This run uses the IHP SG13G2 PDK with a modified .lib file. The gates' delay, capacitance and power values were changed, so the results differ from those of the original IHP SG13G2. The other PDK files (.lef, .gds, wire RC) are unchanged.

`src/rtl/uart_pkg.sv`:
```
// rtl/uart_pkg.sv - shared UART types, widths and baud divider helper
package uart_pkg;

    localparam int UART_DATA_BITS  = 8;
    localparam int UART_OVERSAMPLE = 16;

    typedef enum logic [1:0] {
        IDLE,
        START,
        DATA,
        STOP
    } uart_state_t;

    // Clock cycles per oversample tick; truncates, so the tick runs slightly fast.
    function automatic int calc_div(input int clk_freq, input int baud, input int oversample);
        return clk_freq / (baud * oversample);
    endfunction

endpackage

```
`src/rtl/uart_baud_tick.sv`:
```
// rtl/uart_baud_tick.sv - oversample tick generator, one-cycle tick every DIV clocks
module uart_baud_tick #(
    parameter int DIV = 651
) (
    input  logic clk,
    input  logic rst,
    input  logic clear,
    output logic tick
);

    localparam int            CW   = (DIV > 1) ? $clog2(DIV) : 1;
    localparam logic [CW-1:0] LAST = CW'(DIV - 1);

    logic [CW-1:0] r_count;

    // Held at zero while cleared, so the first tick lands DIV cycles after release.
    assign tick = ~clear & (r_count == LAST);

    always_ff @(posedge clk) begin
        if (rst || clear) begin
            r_count <= '0;
        end else if (r_count == LAST) begin
            r_count <= '0;
        end else begin
            r_count <= r_count + 1'b1;
        end
    end

endmodule

```
`src/rtl/uart_rx.sv`:
```
// rtl/uart_rx.sv - 8N1 UART receiver, 16x oversampled, mid-bit sampling
module uart_rx
    import uart_pkg::*;
#(
    parameter int CLK_FREQ   = 100_000_000,
    parameter int BAUD       = 9600,
    parameter int OVERSAMPLE = UART_OVERSAMPLE
) (
    input  logic       clk,
    input  logic       rst,
    input  logic       rx,
    output logic [7:0] data,
    output logic       valid,
    output logic       frame_err,
    output logic       busy
);

    localparam int            DIV    = calc_div(CLK_FREQ, BAUD, OVERSAMPLE);
    localparam int            SW     = $clog2(OVERSAMPLE);
    localparam logic [SW-1:0] S_MID  = SW'(OVERSAMPLE / 2 - 1);
    localparam logic [SW-1:0] S_LAST = SW'(OVERSAMPLE - 1);
    localparam int            NW     = $clog2(UART_DATA_BITS);
    localparam logic [NW-1:0] N_LAST = NW'(UART_DATA_BITS - 1);

    logic        r_sync1;
    logic        r_sync2;
    logic        r_rx_prev;
    uart_state_t r_state;
    logic [SW-1:0] r_s;
    logic [NW-1:0] r_n;
    logic [7:0]  r_shreg;
    logic [7:0]  r_data;
    logic        r_valid;
    logic        r_frame_err;

    uart_state_t   w_state_nx;
    logic [SW-1:0] w_s_nx;
    logic [NW-1:0] w_n_nx;
    logic [7:0]    w_shreg_nx;
    logic [7:0]    w_data_nx;
    logic          w_valid_nx;
    logic          w_frame_err_nx;
    logic          w_fall;
    logic          w_tick;

    // Sync flops reset high so a line idling high never looks like a start edge.
    always_ff @(posedge clk) begin
        if (rst) begin
            r_sync1   <= 1'b1;
            r_sync2   <= 1'b1;
            r_rx_prev <= 1'b1;
        end else begin
            r_sync1   <= rx;
            r_sync2   <= r_sync1;
            r_rx_prev <= r_sync2;
        end
    end

    assign w_fall = r_rx_prev & ~r_sync2;

    uart_baud_tick #(
        .DIV (DIV)
    ) u_tick (
        .clk   (clk),
        .rst   (rst),
        .clear (r_state == IDLE),
        .tick  (w_tick)
    );

    always_ff @(posedge clk) begin
        if (rst) begin
            r_state     <= IDLE;
            r_s         <= '0;
            r_n         <= '0;
            r_shreg     <= '0;
            r_data      <= '0;
            r_valid     <= 1'b0;
            r_frame_err <= 1'b0;
        end else begin
            r_state     <= w_state_nx;
            r_s         <= w_s_nx;
            r_n         <= w_n_nx;
            r_shreg     <= w_shreg_nx;
            r_data      <= w_data_nx;
            r_valid     <= w_valid_nx;
            r_frame_err <= w_frame_err_nx;
        end
    end

    always_comb begin
        w_state_nx     = r_state;
        w_s_nx         = r_s;
        w_n_nx         = r_n;
        w_shreg_nx     = r_shreg;
        w_data_nx      = r_data;
        w_valid_nx     = 1'b0;
        w_frame_err_nx = 1'b0;
        case (r_state)
            IDLE: begin
                if (w_fall) begin
                    w_state_nx = START;
                    w_s_nx     = '0;
                    w_n_nx     = '0;
                end
            end
            START: begin
                if (w_tick) begin
                    if (r_s == S_MID) begin
                        // A start bit that is high again at mid-bit was a glitch.
                        w_state_nx = r_sync2 ? IDLE : DATA;
                        w_s_nx     = '0;
                    end else begin
                        w_s_nx = r_s + 1'b1;
                    end
                end
            end
            DATA: begin
                if (w_tick) begin
                    if (r_s == S_LAST) begin
                        w_shreg_nx = {r_sync2, r_shreg[7:1]};
                        w_s_nx     = '0;
                        if (r_n == N_LAST) begin
                            w_state_nx = STOP;
                        end else begin
                            w_n_nx = r_n + 1'b1;
                        end
                    end else begin
                        w_s_nx = r_s + 1'b1;
                    end
                end
            end
            STOP: begin
                if (w_tick) begin
                    if (r_s == S_LAST) begin
                        // Leaving mid stop bit lets a back-to-back start edge be caught.
                        w_state_nx = IDLE;
                        if (r_sync2) begin
                            w_data_nx  = r_shreg;
                            w_valid_nx = 1'b1;
                        end else begin
                            w_frame_err_nx = 1'b1;
                        end
                    end else begin
                        w_s_nx = r_s + 1'b1;
                    end
                end
            end
            default: w_state_nx = IDLE;
        endcase
    end

    assign data      = r_data;
    assign valid     = r_valid;
    assign frame_err = r_frame_err;
    assign busy      = (r_state != IDLE);

endmodule

```
`config.mk`:
```
export PLATFORM = ihp-sg13g2
export DESIGN_NAME = uart_rx
export DESIGN_NICKNAME = d
export VERILOG_FILES = /design/src/rtl/uart_pkg.sv /design/src/rtl/uart_baud_tick.sv /design/src/rtl/uart_rx.sv
export SDC_FILE = /design/constraint.sdc
export NUM_CORES = 1
export LEC_CHECK = 0
export BUFFER_PORTS_ARGS = -buffer_cell sg13g2_buf_2
export CORE_AREA = 18 18 98 101
export DETAILED_ROUTE_END_ITERATION = 7
export DIE_AREA = 0 0 116 119
export LIB_FILES = /design/modified/sg13g2_stdcell_typ_1p20V_25C.lib
export PLACE_DENSITY = 0.89
export RECOVER_POWER = 50
export SYNTH_ARGS = -nofsm -noshare
export SYNTH_HDL_FRONTEND = slang
export SYNTH_SLANG_ARGS = --single-unit
export TNS_END_PERCENT = 100
```
`constraint.sdc`:
```
create_clock -name clk -period 2.5 [get_ports clk]
set_input_delay 0 -clock clk [delete_from_list [all_inputs] [get_ports clk]]
set_output_delay 0 -clock clk [all_outputs]
set_load 0.1 [all_outputs]
```
`ihp-sg13g2_excerpts/config.mk`:
```
# Excerpt of ihp-sg13g2/config.mk
# The design's config.mk overrides what is set with ?=.
export DONT_USE_CELLS += \
sg13g2_lgcp_1 \
sg13g2_sighold \
sg13g2_slgcp_1 \
sg13g2_dfrbp_2
export IO_PLACER_V ?= Metal2
export IO_PLACER_H ?= Metal3
export CORE_MARGIN ?= 17.5
export PLACE_DENSITY ?= 0.65
export MIN_ROUTING_LAYER    ?= Metal2
export MAX_ROUTING_LAYER    ?= Metal5
```
`ihp-sg13g2_excerpts/tech.lef`:
```
# Excerpt of ihp-sg13g2/lef/sg13g2_tech.lef
LAYER Metal1
  TYPE ROUTING ;
  DIRECTION HORIZONTAL ;
  PITCH 0.42 ;
  WIDTH 0.16 ;
END Metal1
LAYER Metal2
  TYPE ROUTING ;
  DIRECTION VERTICAL ;
  PITCH 0.48 ;
  WIDTH 0.20 ;
END Metal2
LAYER Metal3
  TYPE ROUTING ;
  DIRECTION HORIZONTAL ;
  PITCH 0.42 ;
  WIDTH 0.20 ;
END Metal3
LAYER Metal4
  TYPE ROUTING ;
  DIRECTION VERTICAL ;
  PITCH 0.48 ;
  WIDTH 0.20 ;
END Metal4
LAYER Metal5
  TYPE ROUTING ;
  DIRECTION HORIZONTAL ;
  PITCH 0.42 ;
  WIDTH 0.20 ;
END Metal5
# Excerpt of ihp-sg13g2/lef/sg13g2_stdcell.lef
SITE CoreSite
  CLASS CORE ;
  SIZE 0.48 BY 3.78 ;
END CoreSite
```
`ihp-sg13g2_excerpts/setRC.tcl`:
```
# Excerpt of ihp-sg13g2/setRC.tcl
# Resistance in kohm and capacitance in pF, per um of wire. Final timing uses extracted values instead.
set_layer_rc -layer Metal2 -resistance 2.53519E-03 -capacitance 1.69121E-04
set_layer_rc -layer Metal3 -resistance 1.54329E-03 -capacitance 1.82832E-04
set_layer_rc -layer Metal4 -resistance 6.31424E-04 -capacitance 1.66454E-04
set_layer_rc -layer Metal5 -resistance 6.84051E-04 -capacitance 8.57431E-05
set_wire_rc -signal -resistance 2.07259E-03 -capacitance 1.73072E-04
set_wire_rc -clock -resistance 2.48603E-03 -capacitance 1.44812E-04
```
`ihp-sg13g2_excerpts/modified/cells.lib`:
```
/* modified .lib (not the original values) */
/* An excerpt, not the whole library; the values are the modified ones that the flow read. Cells:
   for some kinds of gate, the type with the most instances after synthesis of the first run. Some
   cells of the worst setup path after layout of the first run are included. Delay tables are given
   for some arcs of that path, cut to the rows and columns near its slews and loads. Further tables
   are examples, with their first few index points only. Other cells, attributes and tables are
   omitted. */
/* /design/modified/sg13g2_stdcell_typ_1p20V_25C.lib (modified) */
library (sg13g2_stdcell_typ_1p20V_25C) {
  delay_model : table_lookup;
  capacitive_load_unit (1,pf);
  leakage_power_unit : "1pW";
  time_unit : "1ns";
  voltage_unit : "1V";
  nom_voltage : 1.2;
  power_lut_template (POWER_7x7ds1) {
    variable_1 : input_transition_time;
    variable_2 : total_output_net_capacitance;
  }
  lu_table_template (TIMING_DELAY_7x7ds1) {
    variable_1 : input_net_transition;
    variable_2 : total_output_net_capacitance;
  }
  power_lut_template (passive_POWER_7x1ds1) {
    variable_1 : input_transition_time;
  }
  cell (sg13g2_a21oi_1) {
    area : 9.072;
    cell_leakage_power : 43.5013;
    pin (Y) {
      direction : "output";
      function : "!((A1*A2)+B1)";
      max_capacitance : 0.3;
      timing () {
        related_pin : "A1";
        timing_sense : negative_unate;
        timing_type : combinational;
        cell_rise (TIMING_DELAY_7x7ds1) {
          index_1 ("0.0966, 0.174");
          index_2 ("0.001, 0.0234, 0.039");
          values ( \
            "0.118416, 0.344194, 0.491639", \
            "0.141381, 0.388677, 0.537998" \
          );
        }
      }
      internal_power () {
        related_pin : "B1";
        rise_power (POWER_7x7ds1) {
          index_1 ("0.0186, 0.0966, 0.174");
          index_2 ("0.001, 0.0234");
          values ( \
            "0.00231502, 0.00277691", \
            "0.00225366, 0.00252001", \
            "0.00241263, 0.00244099" \
          );
        }
      }
    }
    pin (A1) {
      direction : "input";
      capacitance : 0.00367698;
      rise_capacitance : 0.00364282;
      fall_capacitance : 0.00371114;
    }
    pin (A2) {
      direction : "input";
      capacitance : 0.00372038;
      rise_capacitance : 0.0037769;
      fall_capacitance : 0.00366386;
    }
    pin (B1) {
      direction : "input";
      capacitance : 0.00351151;
      rise_capacitance : 0.00359754;
      fall_capacitance : 0.0034255;
    }
  }
  cell (sg13g2_and4_1) {
    area : 14.5152;
    cell_leakage_power : 62.2827;
    pin (X) {
      direction : "output";
      function : "(A*B*C*D)";
      max_capacitance : 0.3;
      timing () {
        related_pin : "A";
        timing_sense : positive_unate;
        timing_type : combinational;
        cell_rise (TIMING_DELAY_7x7ds1) {
          index_1 ("0.0186, 0.0966");
          index_2 ("0.001, 0.0234");
          values ( \
            "0.186604, 0.322506", \
            "0.23593, 0.372957" \
          );
        }
      }
    }
    pin (A) {
      direction : "input";
      capacitance : 0.00296221;
      rise_capacitance : 0.0029455;
      fall_capacitance : 0.00297893;
    }
    pin (B) {
      direction : "input";
      capacitance : 0.00311974;
      rise_capacitance : 0.00316282;
      fall_capacitance : 0.00307664;
    }
    pin (C) {
      direction : "input";
      capacitance : 0.00311399;
      rise_capacitance : 0.00316871;
      fall_capacitance : 0.00305926;
    }
    pin (D) {
      direction : "input";
      capacitance : 0.00312394;
      rise_capacitance : 0.00319046;
      fall_capacitance : 0.0030574;
    }
  }
  cell (sg13g2_buf_1) {
    area : 7.2576;
    cell_leakage_power : 72.8092;
    pin (X) {
      direction : "output";
      function : "A";
      max_capacitance : 0.3;
      timing () {
        related_pin : "A";
        timing_sense : positive_unate;
        timing_type : combinational;
        cell_rise (TIMING_DELAY_7x7ds1) {
          index_1 ("0.3294, 0.6408");
          index_2 ("0.001, 0.0234, 0.039");
          values ( \
            "0.211324, 0.322299, 0.391436", \
            "0.273569, 0.395923, 0.464466" \
          );
        }
      }
    }
    pin (A) {
      direction : "input";
      capacitance : 0.002535;
      rise_capacitance : 0.00256786;
      fall_capacitance : 0.00250214;
    }
  }
  cell (sg13g2_dfrbpq_1) {
    area : 48.9888;
    cell_leakage_power : 245.048;
    pin (Q) {
      direction : "output";
      function : "IQ";
      max_capacitance : 0.3;
      timing () {
        related_pin : "CLK";
        timing_sense : non_unate;
        timing_type : rising_edge;
        cell_rise (TIMING_DELAY_7x7ds1) {
          index_1 ("0.0186, 0.0966");
          index_2 ("0.001, 0.0234, 0.039");
          values ( \
            "0.171943, 0.243712, 0.291359", \
            "0.213271, 0.285672, 0.333447" \
          );
        }
      }
    }
    pin (CLK) {
      direction : "input";
      capacitance : 0.00360058;
      rise_capacitance : 0.00386016;
      fall_capacitance : 0.00329775;
      internal_power () {
        rise_power (passive_POWER_7x1ds1) {
          index_1 ("0.0186, 0.0966, 0.174");
          values ( \
            "0.0186691, 0.0180162, 0.0180609" \
          );
        }
      }
    }
    pin (D) {
      direction : "input";
      capacitance : 0.00184551;
      rise_capacitance : 0.00183239;
      fall_capacitance : 0.00185864;
    }
    pin (RESET_B) {
      direction : "input";
      capacitance : 0.00661266;
      rise_capacitance : 0.00662557;
      fall_capacitance : 0.00660189;
    }
    ff (IQ,IQN) {
      clear : "RESET_B'";
      clocked_on : "CLK";
      next_state : "D";
    }
  }
  cell (sg13g2_inv_1) {
    area : 5.4432;
    cell_leakage_power : 34.6518;
    pin (Y) {
      direction : "output";
      function : "!(A)";
      max_capacitance : 0.3;
      timing () {
        related_pin : "A";
        timing_sense : negative_unate;
        timing_type : combinational;
        cell_rise (TIMING_DELAY_7x7ds1) {
          index_1 ("0.0186, 0.0966");
          index_2 ("0.001, 0.0234, 0.039");
          values ( \
            "0.0222099, 0.0916887, 0.138388", \
            "0.0430201, 0.137569, 0.186129" \
          );
        }
      }
    }
    pin (A) {
      direction : "input";
      capacitance : 0.00389973;
      rise_capacitance : 0.00397011;
      fall_capacitance : 0.00382937;
    }
  }
  cell (sg13g2_mux2_1) {
    area : 18.144;
    cell_leakage_power : 108.389;
    pin (X) {
      direction : "output";
      function : "(!S*A0)+(S*A1)";
      max_capacitance : 0.3;
      timing () {
        related_pin : "A0";
        timing_sense : positive_unate;
        timing_type : combinational;
        cell_rise (TIMING_DELAY_7x7ds1) {
          index_1 ("0.0186, 0.0966, 0.174");
          index_2 ("0.001, 0.0234, 0.039");
          values ( \
            "0.10809, 0.204709, 0.265441", \
            "0.156678, 0.253753, 0.314617", \
            "0.189742, 0.288039, 0.349098" \
          );
        }
      }
    }
    pin (A0) {
      direction : "input";
      capacitance : 0.00375374;
      rise_capacitance : 0.00381106;
      fall_capacitance : 0.00369641;
    }
    pin (A1) {
      direction : "input";
      capacitance : 0.00389422;
      rise_capacitance : 0.00395132;
      fall_capacitance : 0.00383713;
    }
    pin (S) {
      direction : "input";
      capacitance : 0.00681792;
      rise_capacitance : 0.0068804;
      fall_capacitance : 0.00675544;
    }
  }
  cell (sg13g2_nand2_1) {
    area : 7.2576;
    cell_leakage_power : 57.6844;
    pin (Y) {
      direction : "output";
      function : "!(A*B)";
      max_capacitance : 0.3;
      internal_power () {
        related_pin : "B";
        rise_power (POWER_7x7ds1) {
          index_1 ("0.0186, 0.0966, 0.174");
          index_2 ("0.001, 0.0234");
          values ( \
            "0.00199488, 0.00214576", \
            "0.00183887, 0.00200654", \
            "0.00195784, 0.00194348" \
          );
        }
      }
    }
    pin (A) {
      direction : "input";
      capacitance : 0.00369399;
      rise_capacitance : 0.00374738;
      fall_capacitance : 0.0036406;
    }
    pin (B) {
      direction : "input";
      capacitance : 0.00381199;
      rise_capacitance : 0.00396292;
      fall_capacitance : 0.00366106;
    }
  }
  cell (sg13g2_nand4_1) {
    area : 10.8864;
    pin (Y) {
      direction : "output";
      function : "!(A*B*C*D)";
      max_capacitance : 0.3;
      timing () {
        related_pin : "D";
        timing_sense : negative_unate;
        timing_type : combinational;
        cell_fall (TIMING_DELAY_7x7ds1) {
          index_1 ("0.0186, 0.0966");
          index_2 ("0.001, 0.0234, 0.039, 0.0648");
          values ( \
            "0.141855, 0.446122, 0.655681, 1.00125", \
            "0.186038, 0.495874, 0.70605, 1.05301" \
          );
        }
      }
    }
    pin (A) {
      direction : "input";
      capacitance : 0.00367492;
      rise_capacitance : 0.00371516;
      fall_capacitance : 0.00363466;
    }
    pin (B) {
      direction : "input";
      capacitance : 0.00385324;
      rise_capacitance : 0.00397693;
      fall_capacitance : 0.00372952;
    }
    pin (C) {
      direction : "input";
      capacitance : 0.00387721;
      rise_capacitance : 0.00401718;
      fall_capacitance : 0.00373724;
    }
    pin (D) {
      direction : "input";
      capacitance : 0.00383916;
      rise_capacitance : 0.00399523;
      fall_capacitance : 0.0036831;
    }
  }
  cell (sg13g2_nor2_1) {
    area : 7.2576;
    cell_leakage_power : 33.9986;
    pin (Y) {
      direction : "output";
      function : "!(A+B)";
      max_capacitance : 0.3;
    }
    pin (A) {
      direction : "input";
      capacitance : 0.00304068;
      rise_capacitance : 0.00301218;
      fall_capacitance : 0.00306918;
    }
    pin (B) {
      direction : "input";
      capacitance : 0.00291906;
      rise_capacitance : 0.00299277;
      fall_capacitance : 0.00284534;
    }
  }
  cell (sg13g2_nor4_2) {
    area : 21.7728;
    pin (Y) {
      direction : "output";
      function : "!(A+B+C+D)";
      max_capacitance : 0.6;
      timing () {
        related_pin : "B";
        timing_sense : negative_unate;
        timing_type : combinational;
        cell_rise (TIMING_DELAY_7x7ds1) {
          index_1 ("0.3294, 0.6408, 1.263");
          index_2 ("0.001, 0.0468, 0.078");
          values ( \
            "0.184718, 0.50696, 0.708132", \
            "0.214365, 0.584331, 0.794291", \
            "0.247981, 0.705213, 0.939338" \
          );
        }
      }
    }
    pin (A) {
      direction : "input";
      capacitance : 0.00575888;
      rise_capacitance : 0.00569235;
      fall_capacitance : 0.0058254;
    }
    pin (B) {
      direction : "input";
      capacitance : 0.00571716;
      rise_capacitance : 0.00569981;
      fall_capacitance : 0.0057345;
    }
    pin (C) {
      direction : "input";
      capacitance : 0.00567206;
      rise_capacitance : 0.00570015;
      fall_capacitance : 0.00564397;
    }
    pin (D) {
      direction : "input";
      capacitance : 0.00553397;
      rise_capacitance : 0.00571868;
      fall_capacitance : 0.00534926;
    }
  }
  cell (sg13g2_o21ai_1) {
    area : 9.072;
    cell_leakage_power : 64.5864;
    pin (Y) {
      direction : "output";
      function : "!((A1+A2)*B1)";
      max_capacitance : 0.3;
      timing () {
        related_pin : "A1";
        timing_sense : negative_unate;
        timing_type : combinational;
        cell_rise (TIMING_DELAY_7x7ds1) {
          index_1 ("0.0186, 0.0966, 0.174");
          index_2 ("0.001, 0.0234");
          values ( \
            "0.0949149, 0.31755", \
            "0.135395, 0.363565", \
            "0.161715, 0.402946" \
          );
        }
      }
    }
    pin (A1) {
      direction : "input";
      capacitance : 0.00306811;
      rise_capacitance : 0.0031524;
      fall_capacitance : 0.00298382;
    }
    pin (A2) {
      direction : "input";
      capacitance : 0.00303995;
      rise_capacitance : 0.00321006;
      fall_capacitance : 0.00286983;
    }
    pin (B1) {
      direction : "input";
      capacitance : 0.00292076;
      rise_capacitance : 0.00300265;
      fall_capacitance : 0.00283887;
    }
  }
  cell (sg13g2_or2_1) {
    area : 9.072;
    cell_leakage_power : 79.2775;
    pin (X) {
      direction : "output";
      function : "(A+B)";
      max_capacitance : 0.3;
      timing () {
        related_pin : "A";
        timing_sense : positive_unate;
        timing_type : combinational;
        cell_rise (TIMING_DELAY_7x7ds1) {
          index_1 ("0.0186, 0.0966");
          index_2 ("0.001, 0.0234");
          values ( \
            "0.0569304, 0.123564", \
            "0.0944657, 0.161628" \
          );
        }
      }
    }
    pin (A) {
      direction : "input";
      capacitance : 0.00303656;
      rise_capacitance : 0.00302494;
      fall_capacitance : 0.00304817;
    }
    pin (B) {
      direction : "input";
      capacitance : 0.00282546;
      rise_capacitance : 0.00288922;
      fall_capacitance : 0.00276168;
    }
  }
  cell (sg13g2_tiehi) {
    area : 7.2576;
    cell_leakage_power : 27.8717;
    pin (L_HI) {
      direction : "output";
      function : "1";
    }
  }
  cell (sg13g2_xnor2_1) {
    area : 14.5152;
    cell_leakage_power : 103.227;
    pin (Y) {
      direction : "output";
      function : "!(A^B)";
      max_capacitance : 0.3;
      timing () {
        related_pin : "A";
        timing_sense : non_unate;
        timing_type : combinational;
        cell_rise (TIMING_DELAY_7x7ds1) {
          index_1 ("0.0186, 0.0966, 0.174");
          index_2 ("0.001, 0.0234");
          values ( \
            "0.0799623, 0.27403", \
            "0.120449, 0.321317", \
            "0.145599, 0.362159" \
          );
        }
      }
    }
    pin (A) {
      direction : "input";
      capacitance : 0.00719589;
      rise_capacitance : 0.00723837;
      fall_capacitance : 0.00715341;
    }
    pin (B) {
      direction : "input";
      capacitance : 0.00651304;
      rise_capacitance : 0.0065403;
      fall_capacitance : 0.00648577;
    }
  }
}
```
Results with the modified .lib:
Word level (Yosys, flattened, before mapping)
Cells that the tools add are included.
- flip-flop bits (word level): 40
- input port bits: 3
- output and inout bits: 11
- word-level logic and storage cells: 74
- $add $sub $neg: 3
- equality and inequality tests: 17
- multiplexer cells: 25
- bitwise logic cells: 7
- reduce and logical (&&, ||, !) cells: 11
- operators with widths (cell ; count):
    4-bit two-way mux ; 7
    2-bit two-way mux ; 9
    4-bit case mux with 4 select lines ; 1
    2-bit != test (second input constant) ; 7
    3-bit two-way mux ; 4
    10-bit by 1-bit adder with 10-bit output (second input constant) ; 1
    10-bit == test (second input constant) ; 1
    5-bit AND reduction ; 2
    2-bit case mux with 4 select lines ; 1
    8-bit AND reduction ; 1
    2-bit by 1-bit != test with 1-bit output (second input constant) ; 3
    3-bit case mux with 2 select lines ; 1
    1-bit NOT ; 5
    4-bit by 1-bit adder with 4-bit output (second input constant) ; 1
    2-bit == test (second input constant) ; 2
    4-bit by 3-bit == test with 1-bit output (second input constant) ; 1
    4-bit == test (second input constant) ; 1
    4-bit AND reduction ; 1
    2-bit nonzero test ; 2
    4-bit OR reduction ; 1
    3-bit by 1-bit adder with 3-bit output (second input constant) ; 1
    3-bit == test (second input constant) ; 1
    3-bit AND reduction ; 1
    1-bit bitwise AND ; 2
    other kinds (5) ; 6

Longest topological paths before layout
Gate-level depths: netlist of the first run.
- word-level depth: 5
- mapped depth: 7
- depth with buffers taken out: 5

Modules after synthesis
From an unflattened synthesis of the first run, not the netlist that was laid out.
- cell total of the unflattened synthesis: 210
- area total of the unflattened synthesis: 3585.3 µm²
- modules (own cells, without submodules) (module ; instances ; cells an instance ; area an instance (µm²) ; seq. area each (µm²)):
    uart_rx ; 1 ; 158 ; 2696.2 ; 1469.7
    uart_baud_tick ; 1 ; 52 ; 889.1 ; 489.9

Worst setup path after synthesis of the first run
OpenSTA, ideal clock, no wires.
- kind: reg-to-reg
- start: reg r_s[0]
- end: reg r_data[6] (netlist: data[6])
- library setup time: 164 ps
- arrival: 1866 ps
- required time: 2336 ps
- path slack: 470 ps
- cell stages (with the launch flop): 7
- path buffers: 1
- clock period less this slack: 2030 ps
- path through: dfrbpq_1 -> and4_2 -> nand3_1 -> nor4_2 -> buf_8 -> nand2b_1 -> a21oi_1
- longest elaborated chain between the ends: 2
- ends and longest elaborated chain (what ; RTL line ; source):
    from (decl) ; uart_rx.sv:29 ; logic [SW-1:0] r_s;
    from (signal assigned) ; uart_rx.sv:81 ; r_s <= w_s_nx;
    4-bit == test ; uart_rx.sv:134 ; if (r_s == S_LAST) begin
    4-bit AND reduction (no source line) ; n/a ;
    to (signal assigned) ; uart_rx.sv:84 ; r_data <= w_data_nx;
    to (decl) ; uart_rx.sv:32 ; logic [7:0] r_data;
Every way passes these cells.
A chain may end at the register's enable or synchronous reset.

Final worst setup path of the first run
- start: reg u_tick.r_count[7]
- end: reg r_data[3] (netlist: data[3])
- longest elaborated chain between the ends: 3
- ends and longest elaborated chain (what ; RTL line ; source):
    from (decl) ; uart_baud_tick.sv:14 ; logic [CW-1:0] r_count;
    from (signal assigned) ; uart_baud_tick.sv:25 ; r_count <= r_count + 1'b1;
    10-bit == test ; uart_baud_tick.sv:17 ; assign tick = ~clear & (r_count == LAST);
    1-bit bitwise AND ; uart_baud_tick.sv:17 ;
    4-bit AND reduction (no source line) ; n/a ;
Every way passes these cells.

The excerpt's cells in the synthesized netlist of the first run
- cells by type (cell ; count ; total area (µm²)):
    dfrbpq_1 ; 40 ; 1959.6
    nand2_1 ; 36 ; 261.3
    a21oi_1 ; 25 ; 226.8
    nor2_1 ; 20 ; 145.2
    inv_1 ; 9 ; 49.0
    o21ai_1 ; 8 ; 72.6
    buf_1 ; 8 ; 58.1
    nand4_1 ; 7 ; 76.2
    xnor2_1 ; 5 ; 72.6
    or2_1 ; 5 ; 45.4
    nor4_2 ; 2 ; 43.5
    and4_1 ; 2 ; 29.0
    mux2_1 ; 1 ; 18.1
    tiehi ; 1 ; 7.3
    other types (16) ; 51 ; 551.5
    all cells ; 220 ; 3616.0

Worst setup path after layout of the first run, arc by arc
With extracted wires. A load is pins plus wire; the timer also models wire resistance, so a delay can differ from the table's value at that load.
- kind: reg-to-reg
- clock arrival at the launching flip-flop: 0.4065 ns
- arc by arc (cell ; pins ; edge in and out ; input wire delay (ns) ; input slew (ns) ; output load (pF) ; cell delay (ns)):
    dfrbpq_1 ; CLK -> Q ; rise -> rise ; 0.0000 ; 0.0705 ; 0.0159 ; 0.2473
    nor2b_1 ; B_N -> Y ; rise -> rise ; 0.0000 ; 0.0798 ; 0.0046 ; 0.1288
    nand4_1 ; D -> Y ; rise -> fall ; 0.0000 ; 0.0708 ; 0.0299 ; 0.5670
    nor4_2 ; B -> Y ; fall -> rise ; 0.0005 ; 0.5943 ; 0.0258 ; 0.4063
    buf_1 ; A -> X ; rise -> rise ; 0.0006 ; 0.3347 ; 0.0375 ; 0.3858
    nand2_1 ; B -> Y ; rise -> fall ; 0.0001 ; 0.2530 ; 0.0052 ; 0.1870
    a21oi_1 ; A1 -> Y ; fall -> rise ; 0.0000 ; 0.1197 ; 0.0060 ; 0.1770
- arrival: 2.5072 ns
- required time: 2.7416 ns
- path slack: 0.2344 ns

Results with the modified .lib:
==> results of run 1 <==
## placed cells by master (no fill, tap or decap)
master	n
nand3b_1	3
dfrbpq_1	40
nand2b_1	12
o21ai_1	8
nand4_1	7
a221oi_1	1
and4_1	2
xnor2_1	5
a22oi_1	2
or2_1	5
inv_1	9
mux2_1	1
a21o_1	1
and3_1	2
buf_2	1
or4_1	1
nor4_2	2
tiehi	40
nand3_1	8
dlygate4sd3_1	2
nor3_1	7
nand2_1	36
buf_1	26
buf_4	10
nor2_1	20
a21oi_1	25
and2_1	1
or3_1	1
nor2b_1	5
xor2_1	4
and4_2	1
## routing by layer
metal	wire (um)	share of wire (%)	global-route usage, %	vias up
Metal3	2190	40	7.93	52
Metal5	0	0	0	-
Metal4	223	4.0	0.0351	0
Metal1	-	-	-	870
Metal2	3120	56	17.9	701
## path summary, 6_finish.rpt
check	startpoint	endpoint	slack (ns)	cells past startpoint
hold reg to reg	r_sync1	r_sync2	0.32	1
setup reg to reg	u_tick.r_count[7]	data[3]	0.23	6
hold / removal	r_sync1	r_sync2	0.32	1
setup / recovery	u_tick.r_count[7]	data[3]	0.23	6
## cells by family after synthesis
family                    Yosys count  share of synthesized area, %
AOI/OAI and AO/OA                  37                          9.63
xor gates and xnor gates            9                          3.61
buffers and inverters              19                          4.01
muxes                               1                         0.502
and+or+nand+nor                   113                          27.8
DFF                                40                          54.2
other                               1                         0.201
## cell type report
type,instances,share of cell area (%)
inverter,9,1.17
tie,40,6.95
timing repair buffer,30,5.86
clock buffer,9,3.13
sequential,40,46.9
multi-input combinational,160,36.0
## power groups by stage
stage / clock [mW] / sequential (mW) / combinational (mW)
6_report: 0.397 / 1.45 / 0.0399
3_3_place_gp: 0 / 1.48 / 0.0351
3_5_place_dp: 0 / 1.48 / 0.0358
5_1_grt: 0.427 / 1.44 / 0.0443
4_1_cts: 0.400 / 1.45 / 0.0389
2_1_floorplan: 0 / 1.48 / 0.0292
## flip-flops by register name (all words and copies together) (netlist names)
register	cells
u_tick.r_count	10
data	8
r_shreg	8
r_s	4
r_n	3
r_state	2
frame_err	1
r_rx_prev	1
r_sync1	1
r_sync2	1
valid	1
## through the flow
| step | std cells | util (%) | hold WS (ns) |
|---|---|---|---|
| finish | 288 | 66.1 | 0.324 |
| global route | 288 | 66.1 | 0.355 |
| CTS | 286 | 66.1 | 0.332 |
| detailed placement | 275 | 63.5 | 0.205 |
| global placement | 275 | 63.5 | 0.203 |
| floorplan | 259 | - | 0.113 |
## repair_timing
| action | in CTS | in global routing |
|---|---|---|
| setup buffers | 0 | 2 |
| hold endpoints to repair | 2 | 0 |
| setup endpoints to repair | 0 | 3 |
| hold buffers | 2 | 0 |
==> run_results.csv, run 1 <==
group,metric,value,unit
setup_path,required,2.74,ns
global_route,grt_max_degree,9,
timing,period_share,90.6,%
logic_synthesis,ys.flop_type,"dfrbpq_1",
setup_path,path_buf_inv,1,
setup_path,critical-path-slowest-cell,"nand4_1",
layout,ff_latch_area,1960,um2
detailed_routing,dr.first_iter.drc_count,159,
power,p_seq_share,76.8,%
layout,antennaDiodeCount,0,
logic_synthesis,yosysTopAreaCell,"dfrbpq_1",
detailed_routing,first_pass_iters,4,
clock_tree,cts_buffers,9,
logic_synthesis,syn_inst,220,
clock_tree,cts_tree,"built",
timing,slew_viol_final,0,
logic_synthesis,synth_most_common_cell,"dfrbpq_1",
placed_design,placed_area,4020,um2
die,fp-row-count,21,
setup_path,path_cells,"nor2b_1 -> nand4_1 -> nor4_2 -> buf_1 -> nand2_1 -> a21oi_1",
timing,fin_setup_tns,0,ns
timing,worst_pin_slew,0.676,ns
detailed_routing,drcViolationCount,0,
logic_synthesis,synth_seq_cells,40,
setup_path,worstSetupPathType,"flip-flop to flip-flop",
placed_design,gp_congestion,0.482,
logic_synthesis,syn_area,3620,um2
clock_tree,ctsResizeCount,0,
setup_path,slowest_delay,0.57,ns
die,start_util,57.2,%
layout,nFillCells,317,
power,max-vdd-ir-drop,3.39,mV
layout,nNetsFinal,293,
logic_synthesis,synth-seq-area-share,54.2,%
placed_design,dp_hpwl,4210,um
layout,syn2layout_area_growth,15.6,%
flow_run,maxCapViolations,0,
timing,rsz0062_at_grt,"false",
layout,layout-drive-gt1-share,4.86,%
die,fp.dieArea,13800,um2
logic_synthesis,ys_types,30,
setup_path,cp-end-kind,"flip-flop",
timing,maxSlewHeadroom,73.1,%
logic_synthesis,ys_top_cells_by_count,"dfrbpq_1 (40), nand2_1 (36), a21oi_1 (25)",
detailed_routing,finalWirelength,5530,um
detailed_routing,via_count,1623,
setup_path,crit_family,"simple AND/OR/NAND/NOR gates",
power,p_total,1.88,mW
timing,finalHoldViolCount,0,
logic_synthesis,synth_top_area_share,54.2,%
timing,fanout_violations,0,
detailed_routing,ant_nets,0,
placed_design,port_buffers,13,
global_route,grt_overflow,0,
setup_path,cp.arrival,2.51,ns
die,die_h,119,um
timing,worst_slack,0.234,ns
power,switching_power,0.188,mW
power,pwr-share-clk,21.1,%
power,pwr-share-comb,2.1,%
power,switching_share,9.99,%
layout,multi_input_area,1500,um2
die,core_area,6330,um2
logic_synthesis,yosys_warnings,1,
clock_tree,root_buffer,"buf_4",
global_route,grt_pass1_wl,9400,um
global_route,antenna_found_initial,0,
clock_tree,clock_sinks,40,
clock_tree,clkTransAtPathRegs,0.07,ns
placed_design,pre_cts_slack,0.200,ns
detailed_routing,wl_per_cell,19.2,um
power,p_leak,73.9,nW
detailed_routing,via_per_inst,5.64,
die,num_io_pins,14,
logic_synthesis,syn_area_per_cell,16.4,um2
timing,fmax,0.441,GHz
global_route,grt_pass1_vias,1604,
layout,final_area,4180,um2
global_route,grt_use_total,6.09,%
clock_tree,clk_path_buf_depth,2,
die,die_w,116,um
timing,setup_viol,0,
timing,fin_worst_skew,0.00600,ns
setup_path,crit_path_start_kind,"flip-flop",
die,taps,0,
power,p_int,1.69,mW
outcome,status,"completed",
min_path,min_path_type,"flip-flop to flip-flop",
setup_path,critPathMaxFanout,8,
timing,final.min_clock_period,2.27,ns
clock_tree,clk_latency,0.41,ns
clock_tree,htree_levels,3,
logic_synthesis,synth_area_leaders,"dfrbpq_1 (54%), nand2_1 (7.2%), a21oi_1 (6.3%), nor2_1 (4.0%), nand2b_1 (3.0%)",
power,p_per_area,451,nW/um2
(Power assumes the default switching activity.)
==> run 2: changes to the inputs <==
- ABC_AREA: not set -> 1
- CORE_AREA: 18 18 98 101 -> 18 18 97 100
- DIE_AREA: 0 0 116 119 -> 0 0 115 118
- PLACE_DENSITY: 0.89 -> 0.9
Results with the modified .lib:
==> run 2 against run 1 <==
Compared with the run above:
- combinational power grew to 7.7 times the previous value
- core utilization is 0.22 points higher
- first-iteration DRC count is 55% lower
- global-route usage hardly changed
- wire length is 2.9% lower
- sequential cell count stayed put
- power is 18% higher
- sequential share of layout area is 0.41 points higher
- sequential power is 5% higher
- clock power hardly changed
- maximum frequency is 23% higher
- die area is 1.7% lower
- critical path type unchanged
- highest routed layer unchanged
==> run_results.csv, run 2 <==
group,metric,value,unit
logic_synthesis,ys.flop_type,"dfrbpq_1",
timing,rsz0062_at_grt,"false",
die,core_area,6250,um2
setup_path,crit_path_start_kind,"flip-flop",
die,taps,0,
layout,largest_reg_flops,10,
timing,worst_pin_slew,0.682,ns
placed_design,gp_congestion,0.448,
clock_tree,clock_sinks,40,
setup_path,critPathMaxFanout,8,
placed_design,placed_area,4020,um2
timing,slew_viol_final,0,
setup_path,required,2.76,ns
outcome,status,"completed",
detailed_routing,ant_nets,0,
clock_tree,clk_latency,0.40,ns
die,die_w,115,um
placed_design,port_buffers,13,
timing,finalHoldViolCount,0,
detailed_routing,wl_per_cell,17.2,um
layout,syn2layout_area_growth,15.8,%
die,start_util,57.3,%
setup_path,rrSetupSlack,0.66,ns
global_route,grt_pass1_wl,9220,um
logic_synthesis,synth_area_leaders,"dfrbpq_1 (55%), nor2_1 (16%), nor3_1 (12%), inv_1 (5.5%), nor3_2 (1.8%)",
global_route,grt_use_total,6.13,%
die,fp.dieArea,13600,um2
power,p_leak,67.7,nW
setup_path,startpoint,"u_tick.r_count[3]",
setup_path,rr_worst_depth,10,
detailed_routing,dr.first_iter.drc_count,71,
logic_synthesis,synth_top_area_share,54.8,%
setup_path,worstSetupPathType,"flip-flop to flip-flop",
layout,regMostFlops,"u_tick.r_count",
detailed_routing,via_per_inst,5.22,
setup_path,cp.arrival,2.10,ns
setup_path,cp-end-kind,"flip-flop",
layout,antennaDiodeCount,0,
die,fp-row-count,21,
timing,period_share,73.5,%
clock_tree,clkTransAtPathRegs,0.07,ns
logic_synthesis,synth_most_common_cell,"nor2_1",
global_route,grt_pass1_vias,1594,
global_route,antenna_found_initial,0,
logic_synthesis,syn_inst,244,
setup_path,critical-path-slowest-cell,"buf_1",
logic_synthesis,ys_top_cells_by_count,"nor2_1 (80), nor3_1 (47), dfrbpq_1 (40)",
logic_synthesis,syn_area,3580,um2
setup_path,path_cells,"inv_2 -> nor2_1 -> nand2_1 -> nor3_1 -> inv_1 -> nor2_2 -> buf_1 -> inv_1 -> nor2_1 -> nor3_1",
clock_tree,root_buffer,"buf_4",
clock_tree,cts_tree,"built",
setup_path,path_buf_inv,4,
logic_synthesis,synth-seq-area-share,54.8,%
setup_path,r2r_start,"u_tick.r_count[3]",
logic_synthesis,yosysTopAreaCell,"dfrbpq_1",
timing,fin_setup_tns,0,ns
detailed_routing,via_count,1634,
setup_path,endpoint,"r_shreg[2]",
clock_tree,cts_buffers,9,
min_path,hold_start,"r_sync1",
layout,final_common_cell,"nor2_1",
global_route,grt_overflow,0,
layout,layout-drive-gt1-share,7.03,%
timing,fanout_violations,0,
setup_path,slowest_delay,0.27,ns
layout,final_area,4140,um2
logic_synthesis,yosys_warnings,1,
die,num_io_pins,14,
layout,nNetsFinal,318,
timing,setup_viol,0,
detailed_routing,first_pass_iters,4,
logic_synthesis,ys_types,19,
die,die_h,118,um
clock_tree,htree_levels,3,
setup_path,r2r_end,"r_shreg[2]",
power,max-vdd-ir-drop,2.93,mV
logic_synthesis,synth_seq_cells,40,
layout,layout_common_cells,"nor2_1 (80), nor3_1 (48), dfrbpq_1 (40), tiehi (40), inv_1 (36)",
flow_run,maxCapViolations,0,
global_route,grt_max_degree,9,
power,p_per_area,537,nW/um2
timing,maxSlewHeadroom,72.8,%
timing,fmax,0.544,GHz
timing,timing.hold.ws,0.340,ns
setup_path,cp_num_cells,10,
timing,fin_worst_skew,0.00976,ns
logic_synthesis,syn_area_per_cell,14.7,um2
setup_path,crit_family,"simple AND/OR/NAND/NOR gates",
timing,final.min_clock_period,1.84,ns
placed_design,dp_hpwl,4140,um
clock_tree,clk_path_buf_depth,2,
detailed_routing,finalWirelength,5370,um
clock_tree,cts_setup_buffers,0,
detailed_routing,drcViolationCount,0,
min_path,min_path_type,"flip-flop to flip-flop",
## run 2: cell count changes after synthesis, sizes merged, moves of 4 or more
cell | before | now
nand2b | 12 | 0
nand4 | 7 | 0
or2 | 5 | 0
inv | 9 | 39
nand3 | 8 | 1
xnor2 | 5 | 1
nor3 | 7 | 51
xor2 | 4 | 0
nor2 | 20 | 85
buf | 10 | 3
nand2 | 36 | 8
o21ai | 8 | 0
a21oi | 25 | 6
## run 2: logic make-up after synthesis
| family | after synthesis | share of synthesized area (%) |
|---|---|---|
| buffers and inverters | 42 | 6.80 |
| AOI/OAI and AO/OA | 7 | 1.82 |
| DFF | 40 | 54.8 |
| xor gates and xnor gates | 1 | 0.406 |
| and+or+nand+nor | 153 | 36.0 |
| other | 1 | 0.203 |
## run 2: how the worst min path moves through the flow
stage | slack (ns) | cells after the start | end
after floorplan | 0.12 | 2 | r_sync1
after global placement | 0.21 | 3 | r_sync1
after detailed placement | 0.22 | 3 | r_sync1
after CTS | 0.34 | 2 | r_sync2
after global routing | 0.36 | 2 | r_sync2
final | 0.34 | 2 | r_sync2
## run 2: cell type report
| cell class | count | area, um2 |
|---|---|---|
| sequential | 40 | 1960 |
| clock buffer | 9 | 131 |
| inverter | 39 | 221 |
| multi-input combinational | 161 | 1350 |
| fill | 349 | 2110 |
| tie | 40 | 290 |
| timing repair buffer | 24 | 194 |
## run 2: timing repair
| action | in CTS | in global routing |
|---|---|---|
| gates resized for setup | 0 | 0 |
| hold buffers | 2 | 0 |
| hold endpoints to repair | 4 | 0 |
## run 2: power breakdown
part	internal [mW]	switching (mW)
Combinational	0.108	0.199
Sequential	1.50	0.0215
Clock	0.238	0.158
## run 2: worst register-to-register path, stage by stage (launching register included)
cell and delay, ns:
dfrbpq_1 0.26, inv_2 0.06, nor2_1 0.09, nand2_1 0.13, nor3_1 0.24, inv_1 0.15
nor2_2 0.14, buf_1 0.27, inv_1 0.21, nor2_1 0.12, nor3_1 0.06
## run 2: per-layer routing
metal	part of all wire (%)	wire, um	track usage (%)
Metal2	59	3190	16.8
Metal5	0	0	0
Metal3	38	2040	8.47
Metal4	2.6	140	0
## run 2: metrics by stage
| stage | std cells | total power [mW] | utilization [%] | setup slack (ns) |
|---|---|---|---|---|
| 6_report | 313 | 2.22 | 66.3 | 0.661 |
| 3_3_place_gp | 302 | 1.85 | 64.4 | 0.881 |
| 4_1_cts | 313 | 2.24 | 67.0 | 0.738 |
| 5_1_grt | 313 | 2.29 | 66.3 | 0.439 |
| 3_5_place_dp | 302 | 1.86 | 64.4 | 0.762 |
| 2_1_floorplan | 283 | 1.79 | - | 0.937 |
==> run 3: changes to the inputs <==
- ABC_AREA: 1 -> 0
- CORE_AREA: 18 18 97 100 -> 18 18 98 101
- DIE_AREA: 0 0 115 118 -> 0 0 116 119
- PLACE_DENSITY: 0.9 -> 0.89
- clock period: 2.5 -> 1.7 ns (I/O delays scaled with it)
Results with the modified .lib:
==> run 3 against run 2 <==
Compared with the run above:
- the flow now finishes with violations (setup timing)
- design area is 14% higher
- global-route usage is 0.25 points higher
- clock power grew 72%
- largest power group unchanged
- worst setup slack worse by 0.83 ns
==> run_results.csv, run 3 (synthesized netlist as in run 1, its figures left out) <==
group,metric,value,unit
outcome,status,"finished, violations left",
outcome,violations,"setup timing",
clock_tree,cts_buffers,9,
power,p_per_area,612,nW/um2
setup_path,critical-path-slowest-cell,"and4_2",
timing,maxSlewHeadroom,73.4,%
setup_path,path_buf_inv,1,
detailed_routing,via_per_inst,5.45,
global_route,grt_overflow,0,
detailed_routing,ant_nets,0,
min_path,min_path_type,"flip-flop to flip-flop",
global_route,grt_pass1_vias,1760,
die,die_w,116,um
layout,layout_common_cells,"buf_1 (55), tiehi (40), dfrbpq_1 (37)",
die,die_h,119,um
layout,ff_latch_area,1970,um2
layout,regMostFlops,"u_tick.r_count",
layout,syn2layout_area_growth,30.2,%
setup_path,critPathMaxFanout,6,
detailed_routing,first_pass_iters,4,
die,num_io_pins,14,
timing,fin_setup_tns,-1.41,ns
timing,fmax,0.535,GHz
placed_design,gp_congestion,0.465,
timing,worst_pin_slew,0.667,ns
setup_path,cp.arrival,2.11,ns
timing,fin_worst_skew,0.00555,ns
layout,largest_reg_flops,10,
layout,layout-drive-gt1-share,18.9,%
clock_tree,htree_levels,3,
clock_tree,clock_sinks,40,
detailed_routing,wl_per_cell,19.0,um
detailed_routing,drcViolationCount,0,
timing,worst_slack,-0.168,ns
global_route,antenna_found_initial,0,
die,fp.dieArea,13800,um2
detailed_routing,finalWirelength,6320,um
layout,nNetsFinal,331,
timing,rsz0062_at_grt,"true",
setup_path,crit_path_start_kind,"flip-flop",
timing,slew_viol_final,0,
clock_tree,cts_tree,"built",
layout,antennaDiodeCount,0,
clock_tree,root_buffer,"buf_4",
setup_path,rrSetupSlack,-0.17,ns
setup_path,required,1.95,ns
timing,finalHoldViolCount,0,
detailed_routing,wl_metal4,425,um
global_route,grt_use_total,6.37,%
placed_design,port_buffers,13,
clock_tree,clkTransAtPathRegs,0.08,ns
die,taps,0,
setup_path,crit_family,"simple AND/OR/NAND/NOR gates",
timing,setup_viol,14,
die,start_util,57.2,%
die,core_area,6330,um2
flow_run,maxCapViolations,0,
clock_tree,clk_latency,0.40,ns
power,p_leak,65.5,nW
setup_path,slowest_delay,0.32,ns
timing,period_share,110,%
clock_tree,clk_path_buf_depth,2,
placed_design,dp_hpwl,4410,um
layout,nFillCells,268,
setup_path,cp-end-kind,"flip-flop",
layout,multi_input_area,1610,um2
die,fp-row-count,21,
setup_path,worstSetupPathType,"flip-flop to flip-flop",
power,p_total,2.88,mW
timing,fanout_violations,0,
detailed_routing,via_count,1814,
detailed_routing,dr.first_iter.drc_count,68,
timing,final.min_clock_period,1.87,ns
power,max-vdd-ir-drop,4.88,mV
layout,final_common_cell,"buf_1",
detailed_routing,wl_metal2,3360,um
setup_path,path_cells,"and4_2 -> nand3_1 -> nor4_2 -> buf_2 -> nand2_1 -> a21oi_1",
global_route,grt_max_degree,9,
detailed_routing,dr_wl_metal3,2520,um
global_route,grt_pass1_wl,9910,um
run 3: metrics by stage:
step                      hold slack (ns)  cells  worst slack [ns]  utilization [%]  cell area (um2)
after floorplan                     0.113    259            -0.269                -             3920
after global placement              0.208    300            -0.123             67.0             4240
after detailed placement            0.210    300            -0.220             67.0             4240
after CTS                           0.332    327            -0.126             72.1             4560
after global routing                0.353    333            -0.305             74.4             4710
final                               0.330    333            -0.168             74.4             4710
run 3: final timing paths:
kind / cells after the start / start / endpoint
max: 6 / r_s[0] / data[1]
max reg2reg: 6 / r_s[0] / data[1]
min reg2reg: 1 / r_sync1 / r_sync2
min: 1 / r_sync1 / r_sync2
run 3: timing repair:
item	in CTS	in global routing
endpoints found under the hold margin	3	0
pin swaps	11	38
hold buffers	2	0
gates resized for setup	9	26
endpoints found under the setup margin	27	36
setup buffers	9	9
run 3: worst reg2reg max path: stages (launching register included):
cell and delay (ns):
dfrbpq_2 0.23, and4_2 0.32, nand3_1 0.25, nor4_2 0.30, buf_2 0.30, nand2_1 0.16, a21oi_1 0.14
run 3: final cells by class:
class / instances / share of cell area [%]
tie cells: 40 / 6.17
clock buffers: 16 / 3.86
flip-flops and latches: 40 / 41.8
multi-input cells: 160 / 34.2
repair buffers: 68 / 12.9
inverters: 9 / 1.08
run 3: per-layer routing:
| metal | part of all wire, % | GRT usage, % | up-vias |
|---|---|---|---|
| Metal1 | - | - | 953 |
| Metal2 | 53 | 17.4 | 781 |
| Metal3 | 40 | 9.17 | 78 |
| Metal4 | 6.7 | 0.211 | 2 |
| Metal5 | 0.24 | 0 | - |
run 3: report_power, final:
part | total, mW | switching [mW] | internal [mW]
Combinational | 0.0752 | 0.0432 | 0.0320
Sequential | 2.12 | 0.00194 | 2.12
Clock | 0.682 | 0.250 | 0.432
Total | 2.88 | 0.295 | 2.59
